--- config.mk ---
export PLATFORM = asap7
export DESIGN_NAME = gbus_p2s_unpack_flat
export DESIGN_NICKNAME = d
export VERILOG_FILES = /design/src/rtl/gbus_p2s_unpack_pkg.sv /design/src/rtl/gbus_p2s_unpack_if.sv /design/src/rtl/gbus_p2s_unpack_skid_reg.sv /design/src/rtl/gbus_p2s_unpack.sv /design/src/flat_wrapper.sv
export SDC_FILE = /design/constraint.sdc
export NUM_CORES = 1
export LEC_CHECK = 0
export ABC_AREA = 1
export BUFFER_PORTS_ARGS = -buffer_cell BUFx2_ASAP7_75t_R
export CAP_MARGIN = 30
export CORE_MARGIN = 0.5
export CORE_UTILIZATION = 45
export CORNER = TC
export CTS_CLUSTER_DIAMETER = 50
export DETAILED_ROUTE_END_ITERATION = 10
export GPL_ROUTABILITY_DRIVEN = 0
export PLACE_DENSITY = 0.66
export SLEW_MARGIN = 20
export SYNTH_ARGS = -nofsm -noshare
export SYNTH_HDL_FRONTEND = slang
export SYNTH_HIERARCHICAL = 1
export SYNTH_MINIMUM_KEEP_SIZE = 0
export SYNTH_SLANG_ARGS = --single-unit
--- constraint.sdc ---
# times in ps, capacitances in fF
create_clock -name clk -period 510 [get_ports clk]
set_clock_uncertainty 20 [all_clocks]
set_input_delay 102 -clock clk [delete_from_list [all_inputs] [get_ports clk]]
set_output_delay 102 -clock clk [all_outputs]
set_load 1 [all_outputs]
--- src/rtl/gbus_p2s_unpack_pkg.sv ---
// Shared types and defaults for the GBUS parallel-to-serial unpacker.
package gbus_p2s_unpack_pkg;

  localparam int GBUS_DATA_DEF = 64;
  localparam int IDATA_BIT_DEF = 8;
  localparam int LEN_BIT_DEF   = 12;

  // Unpacker control states.
  typedef enum logic [1:0] {
    IDLE  = 2'd0,
    LOAD  = 2'd1,
    SHIFT = 2'd2,
    DONE  = 2'd3
  } p2s_state_t;

  // Lane index width; never below 1 so a single-lane build still has a counter.
  function automatic int lane_bits(input int reg_num);
    return (reg_num > 1) ? $clog2(reg_num) : 1;
  endfunction

endpackage

--- src/rtl/gbus_p2s_unpack_if.sv ---
// Control, packed-input and serial-output bundle of the GBUS unpacker.
//
// Handshake rule for both streams: a transfer happens on a rising clk edge
// where valid and ready are both high. The source holds valid and its payload
// stable until that edge; ready may change at any time and never waits on
// valid. idata_valid/idata_ready carry packed words into the unpacker and
// odata_valid/odata_ready carry elements (with odata_last) out of it.
interface gbus_p2s_unpack_if
  import gbus_p2s_unpack_pkg::*;
#(
  parameter int GBUS_DATA = GBUS_DATA_DEF,
  parameter int IDATA_BIT = IDATA_BIT_DEF,
  parameter int LEN_BIT   = LEN_BIT_DEF
) ();

  logic                 start;
  logic [LEN_BIT-1:0]   cfg_vec_len;
  logic                 busy;
  logic                 done;
  logic [GBUS_DATA-1:0] idata;
  logic                 idata_valid;
  logic                 idata_ready;
  logic [IDATA_BIT-1:0] odata;
  logic                 odata_valid;
  logic                 odata_last;
  logic                 odata_ready;
  p2s_state_t           state_dbg;

  // Unpacker side.
  modport slave (
    input  start, cfg_vec_len, idata, idata_valid, odata_ready,
    output busy, done, idata_ready, odata, odata_valid, odata_last, state_dbg
  );

  // Controller / producer / consumer side.
  modport master (
    output start, cfg_vec_len, idata, idata_valid, odata_ready,
    input  busy, done, idata_ready, odata, odata_valid, odata_last, state_dbg
  );

endinterface

--- src/rtl/gbus_p2s_unpack_skid_reg.sv ---
// One-entry valid/data holding register used to prefetch the next packed word
// while the current one is being shifted out (only instantiated when
// P2S_SKID_EN is defined).
module p2s_skid_reg #(
  parameter int W = 64
) (
  input  logic         clk,
  input  logic         rstn,
  input  logic         push_i,
  input  logic [W-1:0] push_data_i,
  input  logic         pop_i,
  output logic         valid_o,
  output logic [W-1:0] data_o
);

  logic         valid_q, valid_d;
  logic [W-1:0] data_q, data_d;

  // Fill on push, drain on pop; a push wins over a same-cycle pop.
  always_comb begin
    valid_d = (valid_q && !pop_i) || push_i;
    data_d  = push_i ? push_data_i : data_q;
  end

  // Holding register; reset discards any held word.
  always_ff @(posedge clk or negedge rstn) begin
    if (!rstn) begin
      valid_q <= 1'b0;
      data_q  <= '0;
    end else begin
      valid_q <= valid_d;
      data_q  <= data_d;
    end
  end

  assign valid_o = valid_q;
  assign data_o  = data_q;

endmodule

--- src/rtl/gbus_p2s_unpack.sv ---
// GBUS parallel-to-serial unpacker: takes packed words (lane 0 in the low
// bits, emitted first) and streams cfg_vec_len elements, discarding unused
// upper lanes of the final word.
// Build option: define P2S_SKID_EN to add a one-word holding register that
// removes the bubble cycle at every word boundary.
module gbus_p2s_unpack
  import gbus_p2s_unpack_pkg::*;
#(
  parameter int GBUS_DATA = GBUS_DATA_DEF,
  parameter int IDATA_BIT = IDATA_BIT_DEF,
  parameter int LEN_BIT   = LEN_BIT_DEF
) (
  input logic              clk,
  input logic              rstn,
  gbus_p2s_unpack_if.slave bus
);

  localparam int REG_NUM  = GBUS_DATA / IDATA_BIT;
  localparam int LANE_BIT = lane_bits(REG_NUM);

  localparam logic [LANE_BIT-1:0] LAST_LANE  = LANE_BIT'(REG_NUM - 1);
  localparam logic [LANE_BIT-1:0] ONE_LANE   = LANE_BIT'(1);
  localparam logic [LEN_BIT-1:0]  ONE_LEN    = LEN_BIT'(1);
  localparam logic [LEN_BIT:0]    REG_NUM_X  = (LEN_BIT + 1)'(REG_NUM);
  localparam logic [LEN_BIT:0]    REG_NUM_M1 = (LEN_BIT + 1)'(REG_NUM - 1);

  if (GBUS_DATA % IDATA_BIT != 0) begin : g_width_check
    $error("GBUS_DATA must be an exact multiple of IDATA_BIT");
  end

  p2s_state_t           state_q, state_d;
  logic [LEN_BIT-1:0]   elem_rem_q, elem_rem_d;
  logic [LEN_BIT-1:0]   word_rem_q, word_rem_d;
  logic [LANE_BIT-1:0]  lane_q, lane_d;
  logic [GBUS_DATA-1:0] shreg_q, shreg_d;
  logic                 idata_ready_q, idata_ready_d;
  logic [IDATA_BIT-1:0] odata_q, odata_d;
  logic                 odata_valid_q, odata_valid_d;
  logic                 odata_last_q, odata_last_d;
  logic                 busy_q, busy_d;
  logic                 done_q, done_d;

  logic [LEN_BIT:0]     len_ext;
  logic                 in_hs;
  logic                 out_hs;

  assign in_hs  = bus.idata_valid && idata_ready_q;
  assign out_hs = odata_valid_q && bus.odata_ready;

`ifdef P2S_SKID_EN
  logic                 skid_push;
  logic                 skid_pop;
  logic                 take_direct;
  logic                 skid_valid_q;
  logic                 skid_valid_nx;
  logic [GBUS_DATA-1:0] skid_data_q;

  p2s_skid_reg #(.W(GBUS_DATA)) u_skid (
    .clk         (clk),
    .rstn        (rstn),
    .push_i      (skid_push),
    .push_data_i (bus.idata),
    .pop_i       (skid_pop),
    .valid_o     (skid_valid_q),
    .data_o      (skid_data_q)
  );
`endif

  // Next-state, counters, shift register and the registered output values.
  always_comb begin
    state_d    = state_q;
    elem_rem_d = elem_rem_q;
    word_rem_d = word_rem_q;
    lane_d     = lane_q;
    shreg_d    = shreg_q;
`ifdef P2S_SKID_EN
    skid_push   = 1'b0;
    skid_pop    = 1'b0;
    take_direct = 1'b0;
`endif
    // Words needed = ceil(len / REG_NUM), computed one bit wider so the
    // rounding add cannot wrap.
    len_ext = {1'b0, bus.cfg_vec_len} + REG_NUM_M1;

    case (state_q)
      IDLE: begin
        if (bus.start) begin
          elem_rem_d = bus.cfg_vec_len;
          word_rem_d = LEN_BIT'(len_ext / REG_NUM_X);
          lane_d     = '0;
          state_d    = (bus.cfg_vec_len == '0) ? DONE : LOAD;
        end
      end
      LOAD: begin
        if (in_hs) begin
          shreg_d    = bus.idata;
          lane_d     = '0;
          word_rem_d = word_rem_q - ONE_LEN;
          state_d    = SHIFT;
        end
      end
      SHIFT: begin
        if (out_hs) begin
          if (elem_rem_q == ONE_LEN) begin
            // Last element; unused upper lanes of this word are dropped.
            elem_rem_d = '0;
            state_d    = DONE;
          end else begin
            elem_rem_d = elem_rem_q - ONE_LEN;
            if (lane_q == LAST_LANE) begin
              lane_d = '0;
`ifdef P2S_SKID_EN
              if (skid_valid_q) begin
                shreg_d  = skid_data_q;
                skid_pop = 1'b1;
              end else if (in_hs) begin
                // Word arriving exactly at the boundary bypasses the skid.
                shreg_d     = bus.idata;
                take_direct = 1'b1;
              end else begin
                state_d = LOAD;
              end
`else
              state_d = LOAD;
`endif
            end else begin
              lane_d = lane_q + ONE_LANE;
            end
          end
        end
`ifdef P2S_SKID_EN
        if (in_hs) begin
          word_rem_d = word_rem_q - ONE_LEN;
          skid_push  = !take_direct;
        end
`endif
      end
      DONE: begin
        state_d = IDLE;
      end
      default: begin
        state_d = IDLE;
      end
    endcase

    busy_d        = (state_d == LOAD) || (state_d == SHIFT);
    done_d        = (state_d == DONE);
    odata_valid_d = (state_d == SHIFT);
    odata_last_d  = (state_d == SHIFT) && (elem_rem_d == ONE_LEN);
    odata_d       = (state_d == SHIFT) ? shreg_d[int'(lane_d)*IDATA_BIT +: IDATA_BIT] : '0;

`ifdef P2S_SKID_EN
    skid_valid_nx = (skid_valid_q && !skid_pop) || skid_push;
    idata_ready_d = busy_d && !skid_valid_nx && (word_rem_d != '0);
`else
    idata_ready_d = (state_d == LOAD) && (word_rem_d != '0);
`endif
  end

  // All state and outputs are flops; reset abandons any vector in flight.
  always_ff @(posedge clk or negedge rstn) begin
    if (!rstn) begin
      state_q       <= IDLE;
      elem_rem_q    <= '0;
      word_rem_q    <= '0;
      lane_q        <= '0;
      shreg_q       <= '0;
      idata_ready_q <= 1'b0;
      odata_q       <= '0;
      odata_valid_q <= 1'b0;
      odata_last_q  <= 1'b0;
      busy_q        <= 1'b0;
      done_q        <= 1'b0;
    end else begin
      state_q       <= state_d;
      elem_rem_q    <= elem_rem_d;
      word_rem_q    <= word_rem_d;
      lane_q        <= lane_d;
      shreg_q       <= shreg_d;
      idata_ready_q <= idata_ready_d;
      odata_q       <= odata_d;
      odata_valid_q <= odata_valid_d;
      odata_last_q  <= odata_last_d;
      busy_q        <= busy_d;
      done_q        <= done_d;
    end
  end

  assign bus.idata_ready = idata_ready_q;
  assign bus.odata       = odata_q;
  assign bus.odata_valid = odata_valid_q;
  assign bus.odata_last  = odata_last_q;
  assign bus.busy        = busy_q;
  assign bus.done        = done_q;
  assign bus.state_dbg   = state_q;

endmodule

--- src/flat_wrapper.sv ---
// flat-port wrapper written by rule: the top's interface ports become plain ports
module gbus_p2s_unpack_flat import gbus_p2s_unpack_pkg::*;
#(
  parameter int GBUS_DATA = GBUS_DATA_DEF,
  parameter int IDATA_BIT = IDATA_BIT_DEF,
  parameter int LEN_BIT   = LEN_BIT_DEF
)
  (clk, rstn, bus_start, bus_cfg_vec_len, bus_idata, bus_idata_valid, bus_odata_ready, bus_busy, bus_done, bus_idata_ready, bus_odata, bus_odata_valid, bus_odata_last, bus_state_dbg);
  gbus_p2s_unpack_if #(.GBUS_DATA(GBUS_DATA), .IDATA_BIT(IDATA_BIT), .LEN_BIT(LEN_BIT)) bus_i ();
  input logic clk;
  input logic rstn;
  input wire logic [$bits(bus_i.start)-1:0] bus_start;
  input wire logic [$bits(bus_i.cfg_vec_len)-1:0] bus_cfg_vec_len;
  input wire logic [$bits(bus_i.idata)-1:0] bus_idata;
  input wire logic [$bits(bus_i.idata_valid)-1:0] bus_idata_valid;
  input wire logic [$bits(bus_i.odata_ready)-1:0] bus_odata_ready;
  output wire logic [$bits(bus_i.busy)-1:0] bus_busy;
  output wire logic [$bits(bus_i.done)-1:0] bus_done;
  output wire logic [$bits(bus_i.idata_ready)-1:0] bus_idata_ready;
  output wire logic [$bits(bus_i.odata)-1:0] bus_odata;
  output wire logic [$bits(bus_i.odata_valid)-1:0] bus_odata_valid;
  output wire logic [$bits(bus_i.odata_last)-1:0] bus_odata_last;
  output wire logic [$bits(bus_i.state_dbg)-1:0] bus_state_dbg;
  assign bus_i.start = bus_start;
  assign bus_i.cfg_vec_len = bus_cfg_vec_len;
  assign bus_i.idata = bus_idata;
  assign bus_i.idata_valid = bus_idata_valid;
  assign bus_i.odata_ready = bus_odata_ready;
  assign bus_busy = bus_i.busy;
  assign bus_done = bus_i.done;
  assign bus_idata_ready = bus_i.idata_ready;
  assign bus_odata = bus_i.odata;
  assign bus_odata_valid = bus_i.odata_valid;
  assign bus_odata_last = bus_i.odata_last;
  assign bus_state_dbg = bus_i.state_dbg;
  gbus_p2s_unpack #(.GBUS_DATA(GBUS_DATA), .IDATA_BIT(IDATA_BIT), .LEN_BIT(LEN_BIT)) u_core (.clk(clk), .rstn(rstn), .bus(bus_i));
endmodule
Word level (Yosys, flattened, before mapping)
Cells that the tools add are included.
{ "word_totals": {"regBits": 106, "latchBits": 0, "mem_bits_rw": 0, "mem_bits_ro": 0, "input_bits": 81, "out_inout_bits": 15, "mem_count": 0} }
{ "classes": {"addsub": 4, "n_mul": 0, "div_mod_pow": 0, "magnitude_cmp": 0, "n_eq_ne": 9, "n_shift": 1, "mux": 23, "n_bitwise": 0, "n_reduce_logical": 8} }
{ "ops": {"columns": ["op", "n"], "rows": [
  ["64-bit two-way mux", 2],
  ["64-bit by 7-bit variable part select with 8-bit output", 1],
  ["12-bit two-way mux", 5],
  ["12-bit case mux with 2 select lines", 2],
  ["12-bit by 1-bit equality test with 1-bit output (second input constant)", 2],
  ["12-bit by 1-bit subtractor with 12-bit output (second input constant)", 2],
  ["3-bit two-way mux", 5],
  ["12-bit by 3-bit adder with 13-bit output (second input constant)", 1],
  ["12-bit logical NOT", 1],
  ["2-bit two-way mux", 6],
  ["12-bit nonzero test", 1],
  ["3-bit case mux with 3 select lines", 1],
  ["2-bit equality test (second input constant)", 4],
  ["8-bit two-way mux", 1],
  ["2-bit case mux with 4 select lines", 1],
  ["2-bit by 1-bit equality test with 1-bit output (second input constant)", 2],
  ["1-bit logical AND", 4],
  ["3-bit by 1-bit adder with 3-bit output (second input constant)", 1],
  ["3-bit equality test (second input constant)", 1],
  ["2-bit logical NOT", 1],
  ["1-bit logical OR", 1]
]} }

Longest topological paths before layout
Gate-level depths: netlist of run 1.
{ "logic_depth": {"depth_word": 7, "depth_mapped": 14, "mapped_depth_nobuf": 12} }

Worst setup path before layout of run 1
No wires, ideal clock.
{ "synth_path": {"kind": "input to register", "start": "in bus_start", "end": "reg u_core.odata_q[0], in the netlist u_core/bus.odata[0]", "setup_ps": 26.6, "arrival_time_ps": 358.7, "setup_slack_ps": 104.7, "cell_stages": 14, "path_buffers": 3, "cell_sequence": "BUFx3 INVx2 AO21x1 BUFx6f INVx4 AO21x2 INVx2 AOI21x1 NOR2x2 INVx5 BUFx12f AOI21x1 OAI21x1 AOI21x1"} }
{ "synth_between": {"elab_chain_cells": 4, "elab_cells_between_ends": 7, "classes_between": "1 x eq/ne; 1 x shift; 5 x mux"} }
{ "synth_rtl": {"columns": ["item", "line", "source"], "rows": [
  ["start: declaration", "flat_wrapper.sv:12", "input wire logic [$bits(bus_i.start)-1:0] bus_start;"],
  ["3-bit two-way mux / 2-bit two-way mux (equally long branches)", "gbus_p2s_unpack.sv:87", "if (bus.start) begin"],
  ["3-bit case mux with 3 select lines / 2-bit case mux with 4 select lines (equally long branches)", "gbus_p2s_unpack.sv:85", "case (state_q)"],
  ["64-bit by 7-bit variable part select with 8-bit output / 2-bit equality test (equally long branches)", "gbus_p2s_unpack.sv:150", "odata_d = (state_d == SHIFT) ? shreg_d[int'(lane_d)*IDATA_BIT +: IDATA_BIT] : '0;"],
  ["8-bit two-way mux (*)", "gbus_p2s_unpack.sv:150", null],
  ["via u_core.odata_d[0]", "gbus_p2s_unpack.sv:37", "logic [IDATA_BIT-1:0] odata_q, odata_d;"],
  ["end signal: assignment", "gbus_p2s_unpack.sv:181", "odata_q <= odata_d;"],
  ["end: declaration", "gbus_p2s_unpack.sv:37", null]
]} }
The timed path passes the listed nets; every way through them passes the cells marked *.

Final worst setup path of run 1
{ "layout_path": {"start": "reg u_core.state_q[1], in the netlist u_core/bus.state_dbg[1]", "end": "reg u_core.odata_q[6], in the netlist u_core/bus.odata[6]"} }
{ "layout_between": {"elab_cells_between_ends": 15, "classes_between": "4 x eq/ne; 1 x shift; 9 x mux; 1 x reduce/logical"} }
{ "layout_lines": {"columns": ["item", "line", "source"], "rows": [
  ["start: declaration", "gbus_p2s_unpack.sv:31", "p2s_state_t state_q, state_d;"],
  ["start signal: assignment", "gbus_p2s_unpack.sv:175", "state_q <= state_d;"],
  ["2-bit by 1-bit equality test with 1-bit output", "gbus_p2s_unpack.sv:85", null],
  ["64-bit two-way mux", "gbus_p2s_unpack.sv:85", null],
  ["via u_core.shreg_d[14]", "gbus_p2s_unpack.sv:35", "logic [GBUS_DATA-1:0] shreg_q, shreg_d;"],
  ["64-bit by 7-bit variable part select with 8-bit output", "gbus_p2s_unpack.sv:150", null],
  ["8-bit two-way mux", "gbus_p2s_unpack.sv:150", null],
  ["via u_core.odata_d[6]", "gbus_p2s_unpack.sv:37", null]
]} }
The timed path passes the listed nets, and every way through them passes these cells.

==> impl_results.md, run 1 <==
- Routed Antenna Nets: 0
- Post_cts resized: 0
- Slowest cell on the critical path: DFFASRHQNx1
- DR WL/cell: 1.95 um
- Post-CTS Setup Bufs: 0
- Largest net degree at the start of global routing: 66
- Power density over the cells: 13,500 nW/um2
- CTS clk-pin slew, worst paths: 33 ps
- Setup violations, final: 0
- Worst-Margin Slew: 142 ps
- Outcome: completed
- DRC violations left: 0
- CTS tree: built
- Initial DRC Count: 152
- Worst min path class: in -> async
- Final core utilization: 0.528
- Starting Density: 0.453
- Commonest non-fill, non-tap cell in the layout: NAND2x1
- Arrival time at the worst endpoint: 472 ps
- CTS Root Cell: BUFx4
- Startpoint types: register
- Die H: 15.6 um
- Peak VDD IR: 3280 uV
- Fin crit share: 0.866
- Cell area after layout: 112 um2
- Register area share after synthesis: 0.418
- Fin cells: 1,018
- Nets: 986
- Inserted Diodes: 0
- Post-placement cell count: 1,000
- Mean Syn Cell Area: 0.136 um2
- CP Data Required Time: 540 ps
- Wirelength, routed: 1990 um
- Final hold vios: 0
- Worst Setup End Kind: register
- Post-synth design cell area: 96.2 um2
- CP delay by family, top: simple AND/OR/NAND/NOR gates
- Core area: 213 um2
- Grt ovf: 0
- PnR worst setup slack: 68.3 ps
- Tot Pwr: 1.51 mW
- Dpl hpwl: 1550 um
- Slew headroom: 0.558
- Worst Hold Margin: 18.3 ps
- WL M3: 1050 um
- Fmax: 2.26 GHz
- H-Tree Depth: 3
- Flops & latches, synth: 106
- CTS Sinks: 106
- IO buf count: 95
- Reg2reg path depth: 9
- Chip Width: 15.6 um
- CP max FO: 25
- Pleak: 71.6 nW
- Layout area overhead: 16.7%
- Synth warnings: 33
- Vias post-DR: 6,571
- Row count: 54
- CP Class: reg -> reg
- CP max stage delay: 100 ps
- Clock Latency Late Sink: 71 ps
- I/O pin count: 96
- Layout cell share with drive strength beyond 1: 0.187
- Cell-by-cell trace of the critical path: NAND2x1, NOR2x1, BUFx6f, NOR2x1, AO21x1, NAND2x1, AOI21x1, OAI21x1, AOI21x1
- Filler cells: 1,190
- CP bufs+invs: 1
- First-pass GRT wire length: 3140 um
- Synth cell types: 37
- Max-Cap Viols: 0
- Synth Instances: 709
- Crit path time final: 442 ps
- M4 WL post-DR: 108 um
- Dpl ws: 54.5 ps
- RSZ-0062 raised after global routing: no
- CTS Buf Count: 9
- Commonest non-fill, non-tap cells in the layout: NAND2x1 (122), NOR2x1 (113), DFFASRHQNx1 (106), TIEHIx1 (106), BUFx2 (94)
- TNS Setup: 0 ps
- Clock buffer depth: 2
- DRT Pass-1 Iters: 4
- M2 Wirelength: 780 um
- Via density: 6.45
- Placed inst area: 110 um2
- Total GRT Usage: 0.102
- Vias in the first global route: 6,305
- Cts hold-fix bufs: 0
- Max-slew violations: 0
- Stages on worst setup path: 9
- Die area: 244 um2
- Highest metal used: M5
[Yosys cell counts (all sizes together)]
master	n	area share
AND2	9	0.0082
AND3	6	0.0055
NOR2	114	0.10
AO32	3	0.0036
OA22	2	0.0030
OR3	6	0.0055
TIEHI	1	0.00045
OAI22	1	0.0015
AOI21	68	0.082
OR2	1	0.00091
OAI21	36	0.044
DFFASRHQN	106	0.42
XNOR2	4	0.0067
OA21	5	0.0053
AO21	73	0.067
AOI22	4	0.0061
AND4	1	0.0011
INV	81	0.040
OR4	2	0.0021
XOR2	8	0.013
NAND2	123	0.11
AO221	1	0.0015
BUF	32	0.032
NOR3	9	0.015
AO22	2	0.0027
NAND3	11	0.018
[layer usage]
| metal | vias to the layer above | GRT usage |
|---|---|---|
| M5 | 0 | 0.0259 |
| M4 | 58 | 0.0176 |
| M7 | - | 0 |
| M2 | 3680 | 0.235 |
| M1 | 2552 | - |
| M3 | 281 | 0.218 |
| M6 | 0 | 0 |
[final timing paths]
kind	slack (ps)	start	to
max	68	u_core/bus.state_dbg[1]$_DFF_PN0_	u_core/bus.odata[6]$_DFF_PN0_
min	18	rstn	u_core/word_rem_q[8]$_DFF_PN0_
max reg2reg	68	u_core/bus.state_dbg[1]$_DFF_PN0_	u_core/bus.odata[6]$_DFF_PN0_
min reg2reg	54	u_core/shreg_q[49]$_DFF_PN0_	u_core/shreg_q[49]$_DFF_PN0_
max in group asynchronous	369	rstn	u_core/elem_rem_q[8]$_DFF_PN0_
min in group clk	32	bus_idata[12]	u_core/shreg_q[12]$_DFF_PN0_
[where the power goes]
part	switching [mW]	internal (mW)	leakage, nW
combinational	0.541	0.334	50.3
clock	0.0936	0.0475	2.23
sequential	0.0807	0.413	19.1
[flip-flops by register name (all words and copies together) (netlist names), 2 cells and up]
signal	count
u_core/bus.odata	8
u_core/bus.state_dbg	2
u_core/elem_rem_q	12
u_core/lane_q	3
u_core/shreg_q	64
u_core/word_rem_q	12
[cell type report]
| cell class | count | area [um2] | share of cell area |
|---|---|---|---|
| clock buffer | 10 | 1.09 | 0.00974 |
| multi-input combinational | 489 | 49.0 | 0.437 |
| sequential | 106 | 40.2 | 0.358 |
| tie | 106 | 4.64 | 0.0413 |
| inverter | 81 | 3.83 | 0.0342 |
| timing repair buffer | 112 | 9.42 | 0.0839 |
| tap | 108 | 3.15 | 0.0281 |
| clock inverter | 6 | 0.919 | 0.00818 |
[logic make-up after synthesis]
family / after synthesis / synth area share
AND/OR/NAND/NOR: 282 / 0.273
XOR/XNOR: 12 / 0.0200
buffers and inverters: 113 / 0.0721
other: 1 / 0.000455
flip-flops: 106 / 0.418
AO/OA/AOI/OAI: 195 / 0.216
[worst register-to-register path, delay by kind of cell, from the launching register on]
family	cells	stage delay [ps]
flip-flops	1	100
AND/OR/NAND/NOR	4	174
buffers and inverters	1	58
AO/OA/AOI/OAI	4	72
Power figures use the tool's default switching activity.
==> run 2, diff against run 1 <==
--- a/config.mk
+++ b/config.mk
@@ -12,9 +12,11 @@
 export CORE_UTILIZATION = 45
 export CORNER = TC
 export CTS_CLUSTER_DIAMETER = 50
+export CTS_CLUSTER_SIZE = 30
 export DETAILED_ROUTE_END_ITERATION = 10
 export GPL_ROUTABILITY_DRIVEN = 0
 export PLACE_DENSITY = 0.66
+export REMOVE_ABC_BUFFERS = 1
 export SLEW_MARGIN = 20
 export SYNTH_ARGS = -nofsm -noshare
 export SYNTH_HDL_FRONTEND = slang
==> impl_results.md, run 2 (synthesized netlist as in run 1, its figures left out) <==
- Outcome: completed
- Post-placement cell count: 997 (-0.30%)
- First-pass GRT wire length: 2970 um (-5.4%)
- CTS Root Cell: BUFx4
- Total GRT Usage: 0.0938 (-0.00815)
- M2 Wirelength: 768 um (-1.5%)
- Slowest cell on the critical path: DFFASRHQNx1
- Seq pwr share: 0.331 (+0.004)
- Worst-Margin Slew: 198 ps (+56.7 ps)
- Worst Setup End Kind: register
- Setup violations, final: 0 (unchanged)
- CP Class: reg -> reg
- Clock Power Share: 0.092 (about the same)
- Psw: 698 uW (-2.5%)
- Nets: 981 (-0.51%)
- Internal: 795 uW (about the same)
- Worst Hold Margin: 17.7 ps (-0.608 ps)
- Cts hold-fix bufs: 0 (unchanged)
- DRC violations left: 0 (unchanged)
- Cell-by-cell trace of the critical path: INVx5, AO21x1, INVx4, AO21x2, NOR2x1, INVx1, OAI21x1, BUFx3, NAND2x1, AOI21x1, OAI21x1, AOI21x1
- Grt ovf: 0 (unchanged)
- Top Registers: u_core/shreg_q x64, u_core/elem_rem_q x12, u_core/word_rem_q x12
- Via density: 6.43 (-0.45%)
- Layout area overhead: 15.4%
- Cell area after layout: 111 um2 (-1.1%)
- Dpl hpwl: 1360 um (-13%)
- Final hold vios: 0 (unchanged)
- Inserted Diodes: 0 (unchanged)
- Startpoint types: register
- IO buf count: 95 (unchanged)
- Die area: 244 um2 (unchanged)
- Chip Width: 15.6 um (unchanged)
- Pleak: 69.1 nW (-3.6%)
- Worst r2r src: u_core/bus.state_dbg[1]$_DFF_PN0_
- CTS Buf Count: 9 (unchanged)
- Highest metal used: M5
- Max-Cap Viols: 0 (unchanged)
- CP max stage delay: 102 ps (+3 ps)
- Vias in the first global route: 6,120 (-2.9%)
- Tot Pwr: 1.49 mW (-1.2%)
- Peak VDD IR: 3310 uV (+0.82%)
- Vias post-DR: 6,503 (-1.0%)
- Routed Antenna Nets: 0 (unchanged)
- Initial DRC Count: 172 (+13%)
- Arrival time at the worst endpoint: 463 ps (-8 ps)
- Final core utilization: 0.522 (-0.00590)
- Commonest non-fill, non-tap cell in the layout: NAND2x1
- Comb pwr share: 0.577 (-0.003)
- Crit path time final: 421 ps (-20.2 ps)
- Core area: 213 um2 (unchanged)
- Starting Density: 0.453 (unchanged)
- Fin cells: 1,012 (-0.59%)
- DRT Pass-1 Iters: 3 (-1)
- Stages on worst setup path: 12 (+3)
- Filler cells: 1,178 (-1.0%)
- Post_cts resized: 0 (unchanged)
- Fmax: 2.37 GHz (+4.8%)
- Reg area: 40.2 um2 (unchanged)
- CP delay by family, top: compound AO/OA/AOI/OAI gates
- Reg2reg path depth: 12 (+3)
- Clock Latency Late Sink: 69 ps (-2 ps)
- Largest register FFs: 64 (unchanged)
- DR WL/cell: 1.79 um (-8.3%)
- CP Data Required Time: 552 ps (+12 ps)
- H-Tree Depth: 3 (unchanged)
- Most flop-heavy register: u_core/shreg_q
- Switching Share: 0.467 (-0.00657)
- RSZ-0062 raised after global routing: no
- CTS clk-pin slew, worst paths: 32 ps (about the same)
- CP max FO: 11 (-56%)
- I/O pin count: 96 (unchanged)
- CTS Sinks: 106 (unchanged)
- Area of the multi-input gates: 49.0 um2 (unchanged)
- Die H: 15.6 um (unchanged)
- Fin crit share: 0.826 (-0.0396)
- CTS tree: built
- CP bufs+invs: 4 (+3)
- Post-CTS Setup Bufs: 0 (unchanged)
- Worst min path class: in -> async
- CP startpoint: u_core/bus.state_dbg[1]$_DFF_PN0_
- Placed inst area: 109 um2 (-0.45%)
- Setup crit end: u_core/bus.odata[1]$_DFF_PN0_
- Power density over the cells: 13,400 nW/um2 (about the same)
- Max-slew violations: 0 (unchanged)
- Largest net degree at the start of global routing: 95 (+44%)
- Wirelength, routed: 1810 um (-8.8%)
- R2r setup slk: 89 ps (+20 ps)
- Reg-to-reg endpoint: u_core/bus.odata[1]$_DFF_PN0_
- M4 WL post-DR: 129 um (+19%)
- Layout cell share with drive strength beyond 1: 0.181 (-0.00540)
- WL M3: 887 um (-16%)
- Commonest non-fill, non-tap cells in the layout: NAND2x1 (122), NOR2x1 (113), DFFASRHQNx1 (106), TIEHIx1 (106), BUFx2 (94)
- Slew headroom: 0.381 (-0.177)
- Clock buffer depth: 2 (unchanged)
- Row count: 54 (unchanged)
## run 2: worst min-delay path by stage
stage	startpoint	endpoint	slack [ps]	depth (start not counted)
final	rstn	u_core/word_rem_q[8]$_DFF_PN0_	18	1
after floorplan	u_core/shreg_q[0]$_DFF_PN0_	u_core/shreg_q[0]$_DFF_PN0_	54	2
after global placement	u_core/shreg_q[1]$_DFF_PN0_	u_core/shreg_q[1]$_DFF_PN0_	56	2
after CTS	rstn	u_core/word_rem_q[8]$_DFF_PN0_	20	1
after global routing	rstn	u_core/word_rem_q[8]$_DFF_PN0_	15	1
after detailed placement	u_core/shreg_q[49]$_DFF_PN0_	u_core/shreg_q[49]$_DFF_PN0_	56	2
## run 2: power by group through the flow
stage / combinational [mW] / sequential [mW] / clock [mW]
floorplan: 0.747 / 0.493 / 0
global placement: 0.861 / 0.502 / 0
detailed placement: 0.864 / 0.504 / 0
CTS: 0.867 / 0.495 / 0.139
global route: 0.911 / 0.501 / 0.147
finish: 0.861 / 0.494 / 0.137
## run 2: through the flow
| step | TNS, ps | setup slack, ps |
|---|---|---|
| after floorplan | -14571 | -255 |
| after global placement | 0 | 69.3 |
| after detailed placement | 0 | 66.1 |
| after CTS | 0 | 91.2 |
| after global routing | 0 | 74.6 |
| final | 0 | 88.5 |
## run 2: layer usage
metal | vias to the layer above | GRT usage
M5 | 0 | 0.0155
M1 | 2541 | -
M3 | 322 | 0.185
M2 | 3588 | 0.238
M7 | - | 0
M6 | 0 | 0
M4 | 52 | 0.0216
## run 2: final cells by class
class	count	area share
Multi-Input combinational cell	489	0.442
Sequential cell	106	0.362
Timing Repair Buffer	107	0.0746
Tie cell	106	0.0418
Inverter	81	0.0345
Tap cell	108	0.0284
Clock buffer	10	0.0101
Clock inverter	5	0.00696
